`config.mk`:
```
export PLATFORM = ihp-sg13g2
export DESIGN_NAME = sevenseg_scan_driver_flat
export DESIGN_NICKNAME = d
export VERILOG_FILES = /design/src/rtl/sevenseg_scan_driver_if.sv /design/src/rtl/sevenseg_scan_driver.sv /design/src/flat_wrapper.sv
export SDC_FILE = /design/constraint.sdc
export NUM_CORES = 1
export LEC_CHECK = 0
export ABC_AREA = 1
export BUFFER_PORTS_ARGS = -buffer_cell sg13g2_buf_1
export CAP_MARGIN = 20
export CORE_MARGIN = 30
export CORE_UTILIZATION = 40
export CTS_CLUSTER_SIZE = 8
export DETAILED_ROUTE_END_ITERATION = 6
export PLACE_DENSITY = 0.65
export SKIP_LAST_GASP = 1
export SLEW_MARGIN = 25
export SYNTH_ARGS = -nofsm -noshare
export SYNTH_HDL_FRONTEND = slang
export SYNTH_SLANG_ARGS = --single-unit
```
`constraint.sdc`:
```
create_clock -name clk -period 3.85 [get_ports clk]
set_input_delay 0.77 -clock clk [delete_from_list [all_inputs] [get_ports clk]]
set_output_delay 0.77 -clock clk [all_outputs]
set_load 0.05 [all_outputs]
```
`src/rtl/sevenseg_scan_driver_if.sv`:
```
// Bus between the BCD producer and the seven-segment scan driver.
// The producer drives value/control; the driver returns the pin-level scan outputs.
interface sevenseg_scan_driver_if #(
    parameter int DIGITS = 4
);
    logic                  en;
    logic                  load;
    logic [4*DIGITS-1:0]   bcd;
    logic                  lz_blank;
    logic [6:0]            seg;
    logic [DIGITS-1:0]     an;
    logic                  frame_done;
    logic                  pending;

    modport master (
        output en, load, bcd, lz_blank,
        input  seg, an, frame_done, pending
    );

    modport slave (
        input  en, load, bcd, lz_blank,
        output seg, an, frame_done, pending
    );
endinterface

```
`src/rtl/sevenseg_scan_driver.sv`:
```
// Time-multiplexed seven-segment scan driver with leading-zero blanking and
// frame-aligned (tear-free) display updates.
module sevenseg_scan_driver #(
    parameter int DIGITS      = 4,
    parameter int REFRESH_DIV = 1000
) (
    input  logic                   clk,
    input  logic                   reset,
    sevenseg_scan_driver_if.slave  bus
);
    localparam int PW = (REFRESH_DIV > 1) ? $clog2(REFRESH_DIV) : 1;
    localparam int IW = (DIGITS > 1) ? $clog2(DIGITS) : 1;
    localparam int BW = 4 * DIGITS;
    localparam logic [PW-1:0] PRESC_TC = PW'(REFRESH_DIV - 1);
    localparam logic [IW-1:0] IDX_LAST = IW'(DIGITS - 1);

    function automatic logic [6:0] decode(input logic [3:0] d);
        logic [6:0] s;
        case (d)
            4'd0:    s = 7'b1111110;
            4'd1:    s = 7'b0110000;
            4'd2:    s = 7'b1101101;
            4'd3:    s = 7'b1111001;
            4'd4:    s = 7'b0110011;
            4'd5:    s = 7'b1011011;
            4'd6:    s = 7'b1011111;
            4'd7:    s = 7'b1110000;
            4'd8:    s = 7'b1111111;
            4'd9:    s = 7'b1111011;
            default: s = 7'b1001111;
        endcase
        return s;
    endfunction

    logic [PW-1:0]     presc_q, presc_d;
    logic [IW-1:0]     idx_q, idx_d;
    logic [BW-1:0]     pend_q, pend_d;
    logic [BW-1:0]     disp_q, disp_d;
    logic              pending_q, pending_d;
    logic [6:0]        seg_q, seg_d;
    logic [DIGITS-1:0] an_q, an_d;
    logic              fd_q, fd_d;

    logic              tick;
    logic              wrap;
    logic              run_zero;
    logic              blank;
    logic [3:0]        cur_digit;
    logic [DIGITS-1:0] zero_from;

    always_comb begin
        tick = bus.en && (presc_q == PRESC_TC);
        wrap = tick && (idx_q == IDX_LAST);

        presc_d = presc_q;
        if (bus.en) presc_d = tick ? '0 : presc_q + 1'b1;

        idx_d = idx_q;
        if (tick) idx_d = wrap ? '0 : idx_q + 1'b1;

        // A load landing on the wrap edge bypasses PEND so it shows this frame.
        pend_d = bus.load ? bus.bcd : pend_q;
        disp_d = disp_q;
        if (wrap) begin
            if (bus.load)      disp_d = bus.bcd;
            else if (pending_q) disp_d = pend_q;
        end
        pending_d = wrap ? 1'b0 : (bus.load ? 1'b1 : pending_q);

        // zero_from[i]: every displayed digit from the top down to i is zero.
        run_zero  = 1'b1;
        zero_from = '0;
        for (int i = DIGITS - 1; i >= 0; i--) begin
            run_zero     = run_zero && (disp_q[4*i +: 4] == 4'd0);
            zero_from[i] = run_zero;
        end

        cur_digit = disp_q[4*idx_q +: 4];
        blank     = bus.lz_blank && (idx_q != '0) && zero_from[idx_q];

        an_d = '0;
        if (bus.en) an_d[idx_q] = 1'b1;
        seg_d = (bus.en && !blank) ? decode(cur_digit) : 7'd0;
        fd_d  = wrap;
    end

    always_ff @(posedge clk or posedge reset) begin
        if (reset) begin
            presc_q   <= '0;
            idx_q     <= '0;
            pend_q    <= '0;
            disp_q    <= '0;
            pending_q <= 1'b0;
            seg_q     <= '0;
            an_q      <= '0;
            fd_q      <= 1'b0;
        end else begin
            presc_q   <= presc_d;
            idx_q     <= idx_d;
            pend_q    <= pend_d;
            disp_q    <= disp_d;
            pending_q <= pending_d;
            seg_q     <= seg_d;
            an_q      <= an_d;
            fd_q      <= fd_d;
        end
    end

    assign bus.seg        = seg_q;
    assign bus.an         = an_q;
    assign bus.frame_done = fd_q;
    assign bus.pending    = pending_q;
endmodule

```
`src/flat_wrapper.sv`:
```
// flat-port wrapper written by rule: the top's interface ports become plain ports
module sevenseg_scan_driver_flat 
#(
    parameter int DIGITS      = 4,
    parameter int REFRESH_DIV = 1000
)
  (clk, reset, bus_en, bus_load, bus_bcd, bus_lz_blank, bus_seg, bus_an, bus_frame_done, bus_pending);
  sevenseg_scan_driver_if #(.DIGITS(DIGITS)) bus_i ();
  input  logic clk;
  input  logic reset;
  input wire logic [$bits(bus_i.en)-1:0] bus_en;
  input wire logic [$bits(bus_i.load)-1:0] bus_load;
  input wire logic [$bits(bus_i.bcd)-1:0] bus_bcd;
  input wire logic [$bits(bus_i.lz_blank)-1:0] bus_lz_blank;
  output wire logic [$bits(bus_i.seg)-1:0] bus_seg;
  output wire logic [$bits(bus_i.an)-1:0] bus_an;
  output wire logic [$bits(bus_i.frame_done)-1:0] bus_frame_done;
  output wire logic [$bits(bus_i.pending)-1:0] bus_pending;
  assign bus_i.en = bus_en;
  assign bus_i.load = bus_load;
  assign bus_i.bcd = bus_bcd;
  assign bus_i.lz_blank = bus_lz_blank;
  assign bus_seg = bus_i.seg;
  assign bus_an = bus_i.an;
  assign bus_frame_done = bus_i.frame_done;
  assign bus_pending = bus_i.pending;
  sevenseg_scan_driver #(.DIGITS(DIGITS), .REFRESH_DIV(REFRESH_DIV)) u_core (.clk(clk), .reset(reset), .bus(bus_i));
endmodule
```
======== Word-level counts from Yosys, hierarchy flattened ========
Memory sizes are Yosys's and may differ from the RTL's.
Cells that the tools add are included.
word-level totals
  bits in registers ....................... 57
  bits in read-only memories .............. 112
  input port bits ......................... 21
  output and inout bits ................... 13
  logic and storage cells ................. 46
  memories ................................ 1
cells by class
  $add $sub $neg .......................... 2
  magnitude comparators ................... 2
  equality and inequality tests ........... 2
  shifts and indexed selects .............. 1
  mux-type cells .......................... 12
  reduce and logical (&&, ||, !) cells .... 18
memories
  memory           words  width  read ports  clocked after Yosys merged registers in  write ports  RTL line                    source
  (no name shown)  16     7      1           0                                        0            sevenseg_scan_driver.sv:19  case (d)
operators with widths
  kind                   count
  $mux 16                2
  $logic_not 4->1        4
  $shiftx 16x5->4        1
  $add 10x1->10 const B  1
  $eq 10x10->1 const B   1
  $mux 10                1
  $logic_and 1x1->1      9
  $mux 7                 1
  $reduce_bool 2->1      3
  $mux 1                 4
  $mux 4                 1
  $lt 2x3->1 const B     1
  $add 2x1->2 const B    1
  $bmux 1 s2             1
  $demux 1 s2            1
  $eq 2x2->1 const B     1
  $ge 2x1->1 const B     1
  $mux 2                 1
  $reduce_and 2->1       1
  $logic_not 1->1        1

======== Logic depth before layout (Yosys ltp) ========
Gate-level depths: netlist of the first run.
  word-level depth ........................ 10
  gate-level depth with buffers ........... 10

======== Least setup slack after synthesis of the first run ========
Ideal clock, no wire load.
  kind .................................... input to register
  start ................................... in bus_en
  end ..................................... reg u_core.disp_q[4]
  setup time .............................. 0.119 ns
  arrival ................................. 1.499 ns
  data required time ...................... 3.731 ns
  setup slack ............................. 2.232 ns
  stages .................................. 8
  buffers on the path ..................... 1
  cell sequence ........................... nand3_1 > nor2_1 > nand2_2 > nor2_2 > nand2_2 > buf_4 > nand2_1 > nand2_1
on the way
  word-level cells in the longest chain between the ends .. 3
RTL lines
  element                            RTL line                     source
  start: declaration                 flat_wrapper.sv:11           input wire logic [$bits(bus_i.en)-1:0] bus_en;
  $logic_and 1x1->1                  sevenseg_scan_driver.sv:52   tick = bus.en && (presc_q == PRESC_TC);
  $logic_and 1x1->1                  sevenseg_scan_driver.sv:53   wrap = tick && (idx_q == IDX_LAST);
  $reduce_and 2->1 (no source line)  --
  end signal: assignment             sevenseg_scan_driver.sv:101  disp_q <= disp_d;
  end: declaration                   sevenseg_scan_driver.sv:38   logic [BW-1:0] disp_q, disp_d;
No other way between the ends.
A chain may end at the register's enable or synchronous reset.

======== Worst setup path after layout of the first run ========
  start ................................... in bus_en
  end ..................................... reg u_core.disp_q[0]
Same word-level chain as after synthesis.

==> metrics, run 1 <==
predominant post-synthesis flop cell=dfrbpq_1; vias in the first global route=2070; via total after detailed routing=between 1500 and 2000; Metal2 wire length=approximately 3700 µm; most numerous cell types in the synthesized netlist=nand2_1, dfrbpq_1, nor2_1; max_cap viols=0; Worst IR Drop VDD=roughly 0.0019 V; worst endpoint data arrival time=between 1500 and 2000 ps; global-route congestion overflow total=0; DRT antenna net count=0; required arrival time at the worst endpoint=approximately 4100 ps; Hold Path Origin=u_core.presc_q[2]$_DFFE_PP0P_; 1st-pass router iterations=4; routed wire length on Metal4=around 74 µm; largest net degree at the start of global routing=17; Yosys top cell by area=dfrbpq_1; final hold violation count=0; clock tree from TritonCTS=done; proportion of layout cells with a drive suffix above 1=6.73%; layout overhead on the synthesized area=15.6%; n_diodes=0; post-DP HPWL=slightly below 6000 µm; worst skew pair latency=between 300 and 400 ps; setup repair after global routing missed its margin=false; initial antenna violation count=0; library cell with the highest instance count after synthesis=nand2_1; mean area per synthesized cell=17.1 µm²; Resized Gates After CTS=0; global-route wire length before repair=12200 µm; final net count=358; final non-filler cell area=5430 µm²; cell count of the worst hold path=1; Final Slew Violations=0; end point of the worst hold path=u_core.presc_q[2]$_DFFE_PP0P_; reg-to-reg endpoint=u_core.disp_q[0]$_DFFE_PP0P_; initial detailed-routing violation count=between 50 and 60; post-synthesis sequential element count=57; R2R Setup Slk=between 2000 and 3000 ps; GRT Resource Usage Total=under 10%; count of yosys warnings during synthesis=1; IO buf count=33; failing checks=max-fanout violations; area of the mapped netlist=~4700 µm²; number of buffers added by the clock tree synthesis step=17; post-CTS setup-driven buffer insertion count=0; number of remaining DRC errors=0; top fanout value on the critical path=8; drt total wl=7480 µm; reg-to-reg critical path startpoint=u_core.presc_q[0]$_DFFE_PP0P_; final critical path time including I/O delays and setup=between 1500 and 2000 ps; area share of the leading cell type in the synthesized netlist=slightly below 60%; chip height=around 170 µm; worst relative slew slack=about nine tenths; gp weighted congestion=between 0.5 and 0.6; Worst Tran Pin Value=228 ps; largest cells by area after synthesis=dfrbpq_1, nand2_1, mux2_1; leakage power=slightly below 400 nW; die outline area=approximately 28000 µm²; Post-Synthesis Cells=approximately 280; Yosys cell types=24; Worst Setup End Kind=register; starting density of the core=41.0%; number of top-level design ports=34; net count of the mapped netlist=296; outcome=finished with violations; Critical Setup Path Class=in -> reg; Startpoint Class=input port; reg2reg path depth=10; maximum number of buffers from clock root to sink=2; htree depth=4; placed instance area=5000 µm²; power density of the placed cells=approximately 270 nW/µm²; per-cell via count in the routed design=~5.6; highest achievable clock rate=roughly 0.65 GHz; max layer used=Metal4; number of hold buffers added after cts=0; clock sink count=57; Core Area=11400 µm²; Tapcells=0; Die W=~170 µm; Wirelength per Cell=~22 µm; clock tree root buffer cell=buf_4; portion of the post-synthesis area used by sequential elements=between 50% and 60%; Metal3 layer wire length in the routed design=between 3000 and 4000 µm; worst min path class=reg -> reg; post-route clock skew=around 2.8 ps; final number of setup-violating endpoints=0; row count=28; number of max-fanout violations in the final report=1; Clk pin slew, worst setup/hold paths=approximately 30 ps; Final period util=approximately 40%; final total negative setup slack=0 ps
## critical path, stage by stage
cell and delay (ps):
buf_1 120, nand3_1 120, nor2_1 100, nand2_2 130, nor2_2 170, nand2_2 80
buf_1 140, nand2_1 60, nand2_1 50
## power by group
part / switching [mW] / total, mW / internal (mW)
registers: 0.0235 / 0.885 / 0.861
logic: 0.0429 / 0.0820 / 0.0390
clock network: 0.173 / 0.491 / 0.318
total: 0.239 / 1.46 / 1.22
## layout by cell type, fill, tap and decap left out
cell and n:
buf_8 16, nor3_1 9, or2_1 1, nor3_2 1, mux2_1 16, a21o_1 1
nor2_2 1, dfrbpq_1 57, nor2b_1 5, nand4_1 2, nand2b_1 1, nand3_1 28
nand2_2 3, nor2_1 39, nor2b_2 1, inv_1 30, xnor2_1 3, and2_1 1
o21ai_1 5, buf_1 51, nand2_1 61, xor2_1 1, buf_4 1, a21oi_1 8
## metrics by stage
stage	setup WS, ps	utilization [%]	power (mW)	hold WS [ps]	instances
after floorplan	1870	-	0.951	260	275
after global placement	2020	43.7	0.971	276	318
after detailed placement	1970	43.7	0.975	280	318
after CTS	2320	47.5	1.47	292	342
after global routing	2200	47.5	1.51	300	342
final	2310	47.5	1.46	288	342
## routing by layer
metal	track usage, %	vias to the layer above
Metal1	-	1059
Metal2	8.69	854
Metal3	6.76	19
Metal4	0	0
Metal5	0	-
## sequential cells by signal, summed over array words and instances (netlist names)
name	count
u_core.bus.frame_done	1
u_core.idx_q	2
u_core.bus.seg	7
u_core.disp_q	16
u_core.bus.pending	1
u_core.bus.an	4
u_core.pend_q	16
u_core.presc_q	10
## cells by family (layout without fill, tap and decap cells)
family | Yosys count | count (layout) | share of synthesized area (%)
compound gates | 14 | 14 | 2.78
simple gates | 153 | 153 | 26.2
mux | 16 | 16 | 6.19
xor+xnor | 4 | 4 | 1.24
flops | 57 | 57 | 59.5
buf+inv | 31 | 98 | 4.10
## worst max path at each step
stage,start,to,slack (ps),cells after the start
2_1_floorplan,reset,u_core.bus.an[0]$_DFF_PP0_,1870,1
3_3_place_gp,bus_en,u_core.disp_q[2]$_DFFE_PP0P_,2020,8
3_5_place_dp,bus_en,u_core.disp_q[13]$_DFFE_PP0P_,1970,8
4_1_cts,bus_en,u_core.disp_q[1]$_DFFE_PP0P_,2320,8
5_1_grt,bus_en,u_core.disp_q[8]$_DFFE_PP0P_,2200,9
6_report,bus_en,u_core.disp_q[0]$_DFFE_PP0P_,2310,9
## cell type report
class	count	area, µm²
timing repair buffer	51	370
sequential	57	2790
clock inverter	7	38.1
clock buffer	17	392
fill	692	6010
inverter	23	125
multi-input combinational	187	1710
Power figures use the tool's default switching activity.
==> run 2: changes to the inputs <==
==> constraint.sdc (replaced) <==
create_clock -name clk -period 1.6 [get_ports clk]
set_input_delay 0.32 -clock clk [delete_from_list [all_inputs] [get_ports clk]]
set_output_delay 0.32 -clock clk [all_outputs]
set_load 0.05 [all_outputs]
==> metrics, run 2 (same netlist as run 1, synthesis figures left out) <==
outcome=finished with violations; failing checks=max-fanout violations; IO buf count=33 (unchanged); htree depth=4 (unchanged); setup repair after global routing missed its margin=false; Clk pin slew, worst setup/hold paths=30 ps (about the same); critical path's most frequent cell=nand2_2; CP max stage cell=dfrbpq_1; Filler Cell Count=708 (+2.3%); fin worst setup slack=416 ps (-1900 ps); cell internal power dissipation=2.93 mW (+140%); proportion of layout cells with a drive suffix above 1=8.14% (+1.4 points); vias in the first global route=2101 (+1.5%); final non-filler cell area=5450 µm² (+0.43%); final total negative setup slack=0 ps (unchanged); Tapcells=0 (unchanged); leading cell types in the layout, fill and taps excluded=nand2_1, dfrbpq_1, buf_1, nor2_1, inv_1; number of hold buffers added after cts=0 (unchanged); area of all sequential standard cells=2790 µm² (unchanged); starting density of the core=41.0% (unchanged); row count=28 (unchanged); highest achievable clock rate=~0.84 GHz; number of buffers added by the clock tree synthesis step=17 (unchanged); initial antenna violation count=0 (unchanged); Clock power frac=33.4% (-0.3 points); Total Power=3.50 mW (+140%); final hold violation count=0 (unchanged); leakage power=394 nW (-0.75%); clock tree root buffer cell=buf_4; max_cap viols=0 (unchanged); delay contributed by the slowest stage of the critical path=220 ps (+50 ps); post-DP HPWL=5870 µm (+1.3%); worst slack after detailed placement=237 ps (-1730 ps); sequential cell fraction of total power=60.9% (+0.2 points); most common library cell in the layout ignoring fill and taps=nand2_1; cells along the critical path=nand2_2, nor2b_2, inv_1, nor3_2, nand2_2, nor2_2, buf_1, nand3_1, nand2_1; Die W=168 µm (unchanged); worst skew pair latency=330 ps (about the same); gp weighted congestion=0.505 (-0.41%); global-route congestion overflow total=0 (unchanged); portion of total power attributed to combinational logic=5.7% (about the same); cell family contributing the most delay on the critical path=simple AND/OR/NAND/NOR gates; Final Slew Violations=0 (unchanged); clock sink count=57 (unchanged); Worst IR Drop VDD=0.00980 V (+410%); number of max-fanout violations in the final report=1 (unchanged); worst endpoint data arrival time=1390 ps (-360 ps); layout overhead on the synthesized area=16.1%; Final period util=between 70% and 80%; Core Area=11400 µm² (unchanged); Resized Gates After CTS=0 (unchanged); clock tree from TritonCTS=done; area of combinational cells with multiple inputs=1710 µm² (unchanged); 1st-pass router iterations=4 (unchanged); via total after detailed routing=1945 (+0.67%); final critical path time including I/O delays and setup=between 1000 and 1500 ps; switching component of the power=0.568 mW (+140%); number of remaining DRC errors=0 (unchanged); placed instance area=5020 µm² (+0.47%); worst relative slew slack=90.0% (-0.94 points); top fanout value on the critical path=8 (unchanged); core occupancy in the finished layout=47.7% (+0.21 points); final net count=360 (+0.56%); post-route clock skew=4.57 ps (+1.76 ps); number of top-level design ports=34 (unchanged); number of buffer and inverter instances along the worst setup path=2 (unchanged); GRT Resource Usage Total=3.91% (+0.093 points); registers with the most flip-flops=u_core.disp_q x16, u_core.pend_q x16, u_core.presc_q x10; Critical Setup Path Class=reg -> reg; die outline area=28300 µm² (unchanged); DRT antenna net count=0 (unchanged); drt total wl=7700 µm (+2.9%); Worst Setup End Kind=register; chip height=168 µm (unchanged); final number of setup-violating endpoints=0 (unchanged); Worst Tran Pin Value=251 ps (+23.5 ps); post-CTS setup-driven buffer insertion count=0 (unchanged); R2R Setup Slk=420 ps (-2170 ps); required arrival time at the worst endpoint=1810 ps (-2250 ps); switching fraction of total power=16.2% (-0.20 points); per-cell via count in the routed design=5.65 (about the same); worst min path class=in -> reg; Startpoint Class=register; Wirelength per Cell=22.4 µm (+2.3%); initial detailed-routing violation count=61 (+3.4%); maximum number of buffers from clock root to sink=2 (unchanged); power density of the placed cells=642 nW/µm² (+140%); largest net degree at the start of global routing=17 (unchanged); global-route wire length before repair=12400 µm (+1.3%); n_diodes=0 (unchanged)
run 2: final timing paths:
check | startpoint | cells after the start | endpoint
max | u_core.presc_q[0]$_DFFE_PP0P_ | 9 | u_core.disp_q[0]$_DFFE_PP0P_
min | bus_bcd[7] | 2 | u_core.pend_q[7]$_DFFE_PP0P_
max reg2reg | u_core.presc_q[0]$_DFFE_PP0P_ | 9 | u_core.disp_q[0]$_DFFE_PP0P_
min reg2reg | u_core.disp_q[6]$_DFFE_PP0P_ | 2 | u_core.disp_q[6]$_DFFE_PP0P_
max in group asynchronous | reset | 4 | u_core.bus.seg[0]$_DFF_PP0_
min in group asynchronous | reset | 2 | u_core.disp_q[12]$_DFFE_PP0P_
run 2: cell type report:
class	count	area share, %
Clock inverter	7	0.699
Clock buffer	17	7.19
Inverter	23	2.30
Timing Repair Buffer	53	7.23
Multi-Input combinational cell	187	31.3
Sequential cell	57	51.2
run 2: worst reg2reg max path, stage by stage, from the launching register on:
cell and delay [ps]:
dfrbpq_1 220, nand2_2 60, nor2b_2 80, inv_1 60, nor3_2 80, nand2_2 70, nor2_2 150, buf_1 190
nand3_1 100, nand2_1 50
run 2: routing by layer:
layer | GRT usage, % | wire length (µm) | vias to the layer above
Metal3 | 6.96 | 3740 | 20
Metal1 | - | - | 1063
Metal5 | 0 | 0 | -
Metal4 | 0.0788 | 94 | 2
Metal2 | 8.77 | 3860 | 860
run 2: power by group through the flow:
stage	sequential, mW	clock [mW]	combinational, mW
after floorplan	2.15	0	0.138
after global placement	2.14	0	0.197
after detailed placement	2.15	0	0.203
after CTS	2.13	1.20	0.204
after global routing	2.14	1.26	0.224
final	2.13	1.17	0.201
run 2: metrics by stage:
step	hold WS (ps)	std cells
after floorplan	260	275
after global placement	276	320
after detailed placement	284	320
after CTS	188	344
after global routing	178	344
final	197	344
==> run 3: changes to the inputs <==
==> constraint.sdc (replaced) <==
create_clock -name clk -period 1.1 [get_ports clk]
set_input_delay 0.22 -clock clk [delete_from_list [all_inputs] [get_ports clk]]
set_output_delay 0.22 -clock clk [all_outputs]
set_load 0.05 [all_outputs]
==> metrics, run 3 (same netlist as run 1, synthesis figures left out) <==
Die W=168 µm (unchanged); cells along the critical path=nand2_2, nor2b_2, inv_2, nor3_2, nand2_2, nor2_2, nand2_2, buf_8, nand2_1, nand2_1; starting density of the core=41.0% (unchanged); core occupancy in the finished layout=50.7% (+3.0 points); highest achievable clock rate=0.943 GHz (+12%); placed instance area=5160 µm² (+2.7%); 1st-pass router iterations=4 (unchanged); initial antenna violation count=0 (unchanged); Tapcells=0 (unchanged); global-route wire length before repair=12500 µm (+0.87%); per-cell via count in the routed design=5.39 (-4.6%); chip height=168 µm (unchanged); cell family contributing the most delay on the critical path=simple AND/OR/NAND/NOR gates; portion of total power attributed to combinational logic=6.5% (+0.8 points); number of top-level design ports=34 (unchanged); post-route clock skew=3.82 ps (-0.747 ps); number of max-fanout violations in the final report=1 (unchanged); Clock power frac=34.5% (+1.1 points); fin worst setup slack=40.0 ps (-376 ps); Hold Path Origin=bus_bcd[5]; Core Area=11400 µm² (unchanged); via total after detailed routing=1985 (+2.1%); worst relative slew slack=91.0% (+0.99 points); die outline area=28300 µm² (unchanged); Final period util=96.4% (+22 points); Wirelength per Cell=21.6 µm (-3.6%); final non-filler cell area=5800 µm² (+6.4%); largest net degree at the start of global routing=17 (unchanged); setup repair after global routing missed its margin=true; worst min path class=in -> reg; final hold violation count=0 (unchanged); final number of setup-violating endpoints=0 (unchanged); leading cell types in the layout, fill and taps excluded=buf_1, nand2_1, dfrbpq_1, nor2_1; vias in the first global route=2096 (-0.24%); worst skew pair latency=330 ps (about the same); cell internal power dissipation=4.37 mW (+49%); top fanout value on the critical path=7 (-1); R2R Setup Slk=40 ps (-380 ps); outcome=finished with violations; number of buffers added by the clock tree synthesis step=17 (unchanged); Critical Setup Path Class=reg -> reg; DRT antenna net count=0 (unchanged); final net count=377 (+4.7%); gp weighted congestion=0.504 (-0.12%); switching fraction of total power=16.7% (+0.46 points); most common library cell in the layout ignoring fill and taps=buf_1; failing checks=max-fanout violations; final critical path time including I/O delays and setup=1060 ps (-124 ps); critical path's most frequent cell=nand2_2; drt total wl=7940 µm (+3.2%); leakage power=386 nW (-2.2%); n_diodes=0 (unchanged); start point of the critical path=u_core.presc_q[0]$_DFFE_PP0P_; sequential cell fraction of total power=59.0% (-1.9 points); number of remaining DRC errors=0 (unchanged); initial detailed-routing violation count=57 (-6.6%); Startpoint Class=register; power density of the placed cells=905 nW/µm² (+41%); post-DP HPWL=6000 µm (+2.2%); clock tree root buffer cell=buf_4; switching component of the power=0.876 mW (+54%); proportion of layout cells with a drive suffix above 1=15.2% (+7.1 points); Worst Tran Pin Value=226 ps (-24.9 ps); GRT Resource Usage Total=3.93% (+0.024 points); delay contributed by the slowest stage of the critical path=200 ps (-20 ps); Worst Setup End Kind=register; registers with the most flip-flops=u_core.disp_q x16, u_core.pend_q x16, u_core.presc_q x10; row count=28 (unchanged); max_cap viols=0 (unchanged); CP max stage cell=dfrbpq_2; layout overhead on the synthesized area=23.5%; IO buf count=33 (unchanged); clock sink count=57 (unchanged); Final Slew Violations=0 (unchanged); worst slack after detailed placement=12.0 ps (-225 ps); reg-to-reg critical path startpoint=u_core.presc_q[0]$_DFFE_PP0P_; worst endpoint data arrival time=1270 ps (-120 ps); maximum number of buffers from clock root to sink=2 (unchanged); Clk pin slew, worst setup/hold paths=30 ps (about the same); global-route congestion overflow total=0 (unchanged); clock tree from TritonCTS=done; number of buffer and inverter instances along the worst setup path=2 (unchanged); htree depth=4 (unchanged); required arrival time at the worst endpoint=1310 ps (-500 ps); Worst IR Drop VDD=0.0114 V (+17%)
==> run 3: changes by cell type in the layout (fill, tap and decap cells not counted), sizes merged <==
cell  previous run  this run
buf             70        94
==> run 3: area by class of cell <==
class	instances	area, µm²
Clock inverter	7	38.1
Multi-Input combinational cell	187	1750
Sequential cell	57	2800
Fill cell	660	5630
Timing Repair Buffer	70	637
Inverter	23	129
Clock buffer	24	443
==> run 3: power groups by stage <==
stage / sequential, mW / clock [mW] / combinational (mW)
6_report: 3.10 / 1.81 / 0.343
5_1_grt: 3.11 / 1.94 / 0.386
4_1_cts: 3.10 / 1.84 / 0.326
3_5_place_dp: 3.13 / 0 / 0.321
3_3_place_gp: 3.12 / 0 / 0.314
2_1_floorplan: 3.13 / 0 / 0.202
==> run 3: repair_timing <==
| action | in CTS | in global routing |
|---|---|---|
| setup buffers | 0 | 6 |
| hold endpoints to repair | 0 | 0 |
| endpoints found under the setup margin | 0 | 28 |
| hold buffers | 0 | 0 |
| gates resized for setup | 0 | 24 |
==> run 3: routing by layer <==
metal   track usage, %  wire, µm
Metal2            8.94      4060
Metal3            6.92      3820
Metal4          0.0788        56
Metal5               0         0
==> run 3: worst register-to-register path, delay by kind of cell (launching register included) <==
| family | cells | stage delay (ps) |
|---|---|---|
| buf+inv | 2 | 150 |
| flops | 1 | 200 |
| simple gates | 8 | 610 |
==> run 3: worst paths after layout <==
path / end / cells after the start
max: u_core.disp_q[13]$_DFFE_PP0P_ / 10
min: u_core.pend_q[5]$_DFFE_PP0P_ / 2
max reg2reg: u_core.disp_q[13]$_DFFE_PP0P_ / 10
min reg2reg: u_core.presc_q[2]$_DFFE_PP0P_ / 1
max in group asynchronous: u_core.disp_q[15]$_DFFE_PP0P_ / 4
min in group asynchronous: u_core.bus.an[3]$_DFF_PP0_ / 2
==> run 3: through the flow <==
step           TNS [ps]  hold slack (ps)  std cells  power (mW)
2_1_floorplan     -90.2              260        275        3.33
3_3_place_gp          0              275        331        3.43
3_5_place_dp          0              278        331        3.45
4_1_cts               0             86.1        362        5.26
5_1_grt            -576             70.8        368        5.43
6_report              0              102        368        5.25
